===== src/rtl/mtr_pwm_pkg.sv =====
// mtr_pwm_pkg: types and constants shared by the motor PWM driver.
//   gate_state_t : gate FSM states (both-off, dead bands, one gate on)
//   PWM_W        : carrier counter / duty width (2048-clock period)
//   DEAD_DEF     : default dead time in clocks
package mtr_pwm_pkg;

    localparam int PWM_W    = 11;
    localparam int DEAD_DEF = 32;

    typedef enum logic [2:0] {
        OFF,
        DEAD_H,
        ON_H,
        DEAD_L,
        ON_L
    } gate_state_t;

endpackage


===== src/rtl/mtr_pwm_drv_pwm11.sv =====
// pwm11: free-running 11-bit PWM carrier with a period-synchronous duty shadow.
//   clk, rst_n : clock, asynchronous active-low reset
//   duty_in    : requested duty, sampled only at the end of a period
//   pwm_synch  : one-clock pulse while the carrier sits at its last count
//   pwm_raw    : registered (cnt < duty_cur), lags the carrier by one clock
//   duty_cur   : duty in effect for the current period
module pwm11
    import mtr_pwm_pkg::*;
(
    input  logic             clk,
    input  logic             rst_n,
    input  logic [PWM_W-1:0] duty_in,
    output logic             pwm_synch,
    output logic             pwm_raw,
    output logic [PWM_W-1:0] duty_cur
);

    // Raising the pulse one count early makes it coincide with cnt == 7FF.
    localparam logic [PWM_W-1:0] SYNCH_PRE = 11'h7FE;

    logic [PWM_W-1:0] cnt_q,   cnt_d;
    logic             synch_q, synch_d;
    logic [PWM_W-1:0] duty_q,  duty_d;
    logic             raw_q,   raw_d;

    // The shadow loads on the pulse clock, so a new duty starts exactly at cnt == 0.
    always_comb begin
        cnt_d   = cnt_q + 1'b1;
        synch_d = (cnt_q == SYNCH_PRE);
        duty_d  = synch_q ? duty_in : duty_q;
        raw_d   = (cnt_q < duty_q);
    end

    always_ff @(posedge clk or negedge rst_n) begin
        if (!rst_n) begin
            cnt_q   <= '0;
            synch_q <= 1'b0;
            duty_q  <= '0;
            raw_q   <= 1'b0;
        end else begin
            cnt_q   <= cnt_d;
            synch_q <= synch_d;
            duty_q  <= duty_d;
            raw_q   <= raw_d;
        end
    end

    assign pwm_synch = synch_q;
    assign pwm_raw   = raw_q;
    assign duty_cur  = duty_q;

endmodule


===== src/rtl/mtr_pwm_drv.sv =====
// mtr_pwm_drv: PWM gate driver with dead-time insertion for one half bridge.
//   clk, rst_n : clock, asynchronous active-low reset
//   drv_mag    : 12-bit unsigned effort; the upper 11 bits become the duty
//   en         : drive enable, low forces both gates off on the next edge
//   high_side  : high-side gate (registered)
//   low_side   : low-side gate (registered)
//   PWM_synch  : one-clock pulse at the end of every 2048-clock period
//   duty_cur   : duty currently in effect
module mtr_pwm_drv
    import mtr_pwm_pkg::*;
#(
    parameter int unsigned DEAD = DEAD_DEF
) (
    input  logic             clk,
    input  logic             rst_n,
    input  logic [11:0]      drv_mag,
    input  logic             en,
    output logic             high_side,
    output logic             low_side,
    output logic             PWM_synch,
    output logic [PWM_W-1:0] duty_cur
);

    localparam logic [7:0] DEAD_LAST = 8'(DEAD - 1);

    logic        pwm_raw;
    logic        drv_lsb_unused;

    gate_state_t state_q, state_d;
    logic [7:0]  dcnt_q,  dcnt_d;
    logic        high_q,  high_d;
    logic        low_q,   low_d;

    // The effort LSB is below the duty resolution.
    assign drv_lsb_unused = drv_mag[0];

    pwm11 u_pwm (
        .clk      (clk),
        .rst_n    (rst_n),
        .duty_in  (drv_mag[11:1]),
        .pwm_synch(PWM_synch),
        .pwm_raw  (pwm_raw),
        .duty_cur (duty_cur)
    );

    // Any level change of pwm_raw during a dead band restarts the opposite
    // dead band, so pulses shorter than DEAD never turn a gate on.
    always_comb begin
        state_d = state_q;
        dcnt_d  = dcnt_q;
        if (!en) begin
            state_d = OFF;
            dcnt_d  = '0;
        end else begin
            case (state_q)
                OFF: begin
                    state_d = pwm_raw ? DEAD_H : DEAD_L;
                    dcnt_d  = '0;
                end
                DEAD_H: begin
                    if (!pwm_raw) begin
                        state_d = DEAD_L;
                        dcnt_d  = '0;
                    end else if (dcnt_q == DEAD_LAST) begin
                        state_d = ON_H;
                        dcnt_d  = '0;
                    end else begin
                        dcnt_d = dcnt_q + 8'd1;
                    end
                end
                ON_H: begin
                    if (!pwm_raw) begin
                        state_d = DEAD_L;
                        dcnt_d  = '0;
                    end
                end
                DEAD_L: begin
                    if (pwm_raw) begin
                        state_d = DEAD_H;
                        dcnt_d  = '0;
                    end else if (dcnt_q == DEAD_LAST) begin
                        state_d = ON_L;
                        dcnt_d  = '0;
                    end else begin
                        dcnt_d = dcnt_q + 8'd1;
                    end
                end
                ON_L: begin
                    if (pwm_raw) begin
                        state_d = DEAD_H;
                        dcnt_d  = '0;
                    end
                end
                default: begin
                    state_d = OFF;
                    dcnt_d  = '0;
                end
            endcase
        end
        // Gates are registered from the next state so they change with it, glitch-free.
        high_d = (state_d == ON_H);
        low_d  = (state_d == ON_L);
    end

    always_ff @(posedge clk or negedge rst_n) begin
        if (!rst_n) begin
            state_q <= OFF;
            dcnt_q  <= '0;
            high_q  <= 1'b0;
            low_q   <= 1'b0;
        end else begin
            state_q <= state_d;
            dcnt_q  <= dcnt_d;
            high_q  <= high_d;
            low_q   <= low_d;
        end
    end

    assign high_side = high_q;
    assign low_side  = low_q;

endmodule


===== config.mk =====
export PLATFORM = asap7
export DESIGN_NAME = mtr_pwm_drv
export DESIGN_NICKNAME = d
export VERILOG_FILES = /design/src/rtl/mtr_pwm_pkg.sv /design/src/rtl/mtr_pwm_drv_pwm11.sv /design/src/rtl/mtr_pwm_drv.sv
export SDC_FILE = /design/constraint.sdc
export NUM_CORES = 1
export LEC_CHECK = 0
export BUFFER_PORTS_ARGS = -buffer_cell BUFx2_ASAP7_75t_R
export CORE_UTILIZATION = 55
export CORNER = BC
export CTS_BUF_LIST = BUFx8_ASAP7_75t_R
export CTS_CLUSTER_DIAMETER = 5
export DETAILED_ROUTE_END_ITERATION = 16
export MAX_ROUTING_LAYER = M5
export PLACE_DENSITY = 0.86
export SYNTH_ARGS = -nofsm -noshare
export SYNTH_HDL_FRONTEND = slang
export SYNTH_SLANG_ARGS = --single-unit

===== constraint.sdc =====
# times in ps, capacitances in fF
create_clock -name clk -period 300 [get_ports clk]
set_input_delay 30 -clock clk [delete_from_list [all_inputs] [get_ports clk]]
set_output_delay 30 -clock clk [all_outputs]
set_load 2 [all_outputs]

==> out/qor.csv, run 1 <==
stage;metric;value;unit
synth;synth_top_area_frac;0.4768;
critical_path;cp_max_fo;12;
clock_tree;cts-buffers-inserted;5;
floorplanning;io_pins;29;
routing;ant_nets;0;
final_layout;fin_cells;305;
routing;routedWlPerCell;1.413;um
critical_path;slowest_stage;DFFASRHQNx1;
hold_path;min_from;drv_mag[6];
timing;setup_viol;0;
synth;synth_largest_area_cell;DFFASRHQNx1;
place;place_inst;298;
timing;clock_skew;2.139;ps
clock_tree;root_buffer;BUFx8;
routing;vias;1787;
synth;ys_seq_area_frac;0.4768;
critical_path;critPathArrivalTime;170;ps
critical_path;required;270;ps
global_route;grt_pass1_vias;1828;
final_layout;drive_above_1_share;0.3478;
clock_tree;cts_buffer_depth;2;
timing;hold_viol;0;
synth;synth_cells;190;
timing;tns;0;ps
hold_path;min_path_cells;2;
synth;synth-seq-cells;36;
place;place_congestion;0.5699;
synth;syn_avg_cell_area;0.1506;um2
pwr;p_total;0.3038;mW
timing;slew_headroom;0.6457;
critical_path;reg2regPathDepth;5;
pwr;power_density;8868;nW/um2
floorplanning;dieArea;84.88;um2
synth;netlist_area;28.62;um2
pwr;irDropWorstVdd;1.962;mV
clock_tree;clkSinkCount;36;
final_layout;antennaDiodeCount;0;
place;hpwl;333.1;um
floorplanning;start_util;0.5677;
synth;synthTopCellsByArea;DFFASRHQNx1 48%, AO21x1 6.7%, AND2x2 6.1%, INVx1 4.4%, XNOR2x2 3.9%;
hold_path;hold-path-endpoint;u_pwm.duty_cur[5];
global_route;grt_first_pass_wirelength;763;um
routing;drt_first_pass_iters;3;
routing;drc;0;
place;io_buffers;27;
pwr;total_leakage_power;18.10;nW
timing;hold-worst-slack;5.707;ps
critical_path;crit_type;register to output pin;
timing;worst_pin_slew;113.4;ps
clock_tree;path_clk_slew;11;ps
global_route;overflow;0;
final_layout;most-common-layout-cells;36 x DFFASRHQNx1, 36 x TIEHIx1, 29 x INVx1;
run;max_cap_viol_count;0;
floorplanning;core_area;50.42;um2
global_route;track_usage;0.09062;
timing;min_period_over_period;0.6663;
critical_path;timing.rr.start;dcnt_q[0];
clock_tree;hold_buffers;0;
routing;first_iter_violations;38;
clock_tree;htreeDepth;2;
routing;viasPerCell;5.859;
timing;final_max_slew_viol_count;0;
critical_path;crit_chain;INVx1, BUFx2;
floorplanning;rows;26;
synth;ys_warn_count;1;
critical_path;critPathLaunchType;register;
final_layout;areaGrowthSynthToFinish;19.71;%
floorplanning;fp.dieW;9.213;um
timing;max_freq;5002;MHz
clock_tree;cts_setup_buffers;0;
critical_path;crit_path_max_incr_delay;64;ps
final_layout;fin_area;34.26;um2
critical_path;rrSetupSlack;107;ps
hold_path;hold_path_class;input pin to register;
timing;rsz0062_at_grt;false;
routing;finalWirelength;431;um
timing;min_period;199.9;ps
floorplanning;die_h;9.213;um
critical_path;worstReg2RegEnd;low_side;
place;placed_area;33.04;um2
global_route;grt_max_degree;37;
clock_tree;cts_tree;done;
run_status;status;complete, no violations;
clock_tree;clock_latency;36;ps
final_layout;nets;268;
synth;ys_types;37;
clock_tree;cts_resized;0;
critical_path;end_kind;output pin;
[worst max-delay path by stage]
stage | endpoint | slack, ps | start | depth (start not counted)
floorplan | low_side | 117 | dcnt_q[0] | 5
global placement | low_side | 111 | dcnt_q[0] | 5
detailed placement | low_side | 109 | dcnt_q[0] | 5
CTS | PWM_synch | 100 | u_pwm.pwm_synch | 2
global route | PWM_synch | 93 | u_pwm.pwm_synch | 2
finish | PWM_synch | 100 | u_pwm.pwm_synch | 2
[area by class of cell]
class,instances,area (um2)
inverter,29,1.268
timing repair buffer,27,1.968
tap,52,1.516
clock buffer,7,1.225
tie,36,1.575
sequential,36,13.65
fill,253,16.15
multi-input combinational,118,13.06
[logic make-up after synthesis]
logic type               Yosys count  synth area share
AO/OA/AOI/OAI                     49            0.1834
XOR/XNOR                          11           0.06317
adder cells (fa/ha/maj)            2          0.009170
buffers and inverters             35           0.06521
flip-flops                        36            0.4768
other                              1          0.001528
AND/OR/NAND/NOR                   56            0.2007
[sequential cells by signal, indices dropped and copies added (netlist names)]
name	cells
u_pwm.cnt_q	11
u_pwm.pwm_raw	1
dcnt_q	8
u_pwm.pwm_synch	1
high_side	1
u_pwm.duty_cur	11
state_q	2
low_side	1
[synthesized netlist by cell type, drive strengths merged]
cell and count:
OA222 1, AND2 21, OA211 4, AOI22 1
XOR2 1, INV 29, DFFASRHQN 36, AO22 1
OAI21 9, NAND2 4, OR3 8, MAJ 2
NOR3 4, BUF 6, NAND3 1, AND3 4
OR5 3, OA21 7, OAI22 2, NOR2 2
AOI21 1, AO21 22, AND4 3, TIEHI 1
OR2 5, OR4 1, XNOR2 10, AO31 1
[stage by stage]
| stage | setup WS, ps | util |
|---|---|---|
| after floorplan | 117.5 | - |
| after global placement | 110.5 | 0.6553 |
| after detailed placement | 109.5 | 0.6553 |
| after CTS | 99.84 | 0.6796 |
| after global routing | 93.31 | 0.6796 |
| final | 100.1 | 0.6796 |
[report_power, final]
part	internal (mW)	total (mW)	switching [mW]
Combinational	0.00952	0.0230	0.0134
Sequential	0.111	0.116	0.00543
Clock	0.105	0.165	0.0597
[layer usage]
metal	wire length, um	share of wire	GRT usage
M7	0	0	-
M6	0	0	-
M5	6	0.014	0.01838
M4	32	0.074	0.02948
M3	222	0.52	0.1427
M2	169	0.39	0.1487
[worst max-delay path: cells and delay by family (launching register included)]
family / cells / cell delay [ps]
buffers and inverters: 2 / 68
DFF: 1 / 64
(Power assumes the default switching activity.)
==> run 2: changes to the inputs <==
clock period = 200 ps   (was 300 ps; I/O delays follow)
==> run 2 against run 1 <==
First-iteration DRC count decreased by 61%. Non-clock buffer count is 20 higher. Critical path depth grew 3. Worst setup slack got worse by 85 ps. Largest cell class unchanged. Highest routed layer unchanged.
==> out/qor.csv, run 2 (same netlist as run 1, synthesis figures left out) <==
stage;metric;value;unit
run_status;status;complete, no violations;
floorplanning;fp.dieW;9.213;um
clock_tree;cts_tree;done;
global_route;grt_first_pass_wirelength;805;um
clock_tree;clock_latency;35;ps
floorplanning;start_util;0.5677;
floorplanning;rows;26;
routing;finalWirelength;462;um
place;place_inst;306;
routing;vias;1893;
timing;clock_skew;1.574;ps
final_layout;antennaDiodeCount;0;
critical_path;cp_max_fo;6;
global_route;overflow;0;
pwr;total_leakage_power;19.64;nW
critical_path;required;222;ps
timing;tns;0;ps
routing;first_iter_violations;15;
final_layout;final_common_cell;BUFx2;
floorplanning;dieArea;84.88;um2
timing;min_period_over_period;0.9235;
place;io_buffers;27;
clock_tree;cts_buffer_depth;2;
final_layout;most-common-layout-cells;39 x BUFx2, 36 x DFFASRHQNx1, 36 x TIEHIx1;
clock_tree;cts-buffers-inserted;5;
final_layout;fin_cells;326;
timing;hold_viol;0;
clock_tree;root_buffer;BUFx8;
timing;max_freq;5414;MHz
critical_path;end_kind;register;
critical_path;critPathLaunchType;register;
final_layout;drive_above_1_share;0.3905;
routing;drt_first_pass_iters;3;
floorplanning;core_area;50.42;um2
pwr;irDropWorstVdd;4.470;mV
final_layout;areaGrowthSynthToFinish;24.91;%
floorplanning;io_pins;29;
routing;drc;0;
floorplanning;die_h;9.213;um
clock_tree;cts_resized;0;
routing;viasPerCell;5.807;
timing;worst_pin_slew;113.6;ps
timing;setup_viol;0;
timing;slew_headroom;0.6449;
critical_path;crit_type;register to register;
routing;ant_nets;0;
timing;final_max_slew_viol_count;0;
global_route;track_usage;0.09370;
routing;routedWlPerCell;1.417;um
hold_path;hold_path_class;input pin to async pin;
place;hpwl;336;um
pwr;power_density;12470;nW/um2
timing;min_period;184.7;ps
run;max_cap_viol_count;0;
clock_tree;htreeDepth;2;
clock_tree;path_clk_slew;11;ps
global_route;grt_max_degree;37;
global_route;grt_pass1_vias;1971;
clock_tree;clkSinkCount;36;
critical_path;critPathArrivalTime;207;ps
place;place_congestion;0.6051;
final_layout;nets;288;
timing;rsz0062_at_grt;false;
## run 2: report_power, final
group / switching [mW] / internal [mW] / total (mW)
Combinational: 0.0266 / 0.0218 / 0.0485
Clock: 0.0897 / 0.138 / 0.227
Sequential: 0.00385 / 0.166 / 0.170
Total: 0.120 / 0.326 / 0.446
## run 2: final cells by class
cell class,count,area (um2)
clock buffers,6,1.050
clock inverters,2,0.08748
fillers,259,14.67
inverters,29,1.268
multi-input cells,118,13.06
flip-flops and latches,36,13.65
well taps,52,1.516
tie cells,36,1.575
repair buffers,47,3.543
## run 2: repair_timing
| item | CTS | global route |
|---|---|---|
| hold endpoints to repair | 12 | 0 |
| hold buffers | 12 | 0 |
| setup buffers | 0 | 0 |
## run 2: worst paths after layout
path,from,end,slack [ps],depth (start not counted)
max in group asynchronous,rst_n,u_pwm.cnt_q[8],174,1
min in group clk,drv_mag[5],u_pwm.duty_cur[4],7,3
min reg2reg,u_pwm.cnt_q[0],u_pwm.cnt_q[0],50,0
min,rst_n,state_q[0],3,1
max reg2reg,dcnt_q[3],low_side,15,5
max,dcnt_q[3],low_side,15,5
## run 2: stage by stage
step	area, um2	hold slack, ps	total power [mW]	worst slack [ps]	utilization
finish	35.75	3.490	0.4458	15.30	0.7091
detailed placement	33.74	33.94	0.2166	18.61	0.6692
global route	35.75	6.489	0.4603	11.72	0.7091
CTS	35.75	5.473	0.4479	16.78	0.7091
floorplan	30.15	3.097	0.1995	17.46	-
global placement	33.74	33.83	0.2162	19.56	0.6692
## run 2: metal layers
| layer | up-vias | track usage | routed length [um] |
|---|---|---|---|
| M5 | 0 | 0.01341 | 5 |
| M2 | 1047 | 0.1400 | 163 |
| M1 | 756 | - | - |
| M7 | - | - | 0 |
| M3 | 82 | 0.1625 | 250 |
| M4 | 8 | 0.03138 | 43 |
| M6 | 0 | - | 0 |
## run 2: critical path, stage by stage (launching register included)
cell	delay (ps)
DFFASRHQNx1	51
OR5x2	52
NOR3x2	16
AND2x4	18
AO21x1	13
AND3x2	20
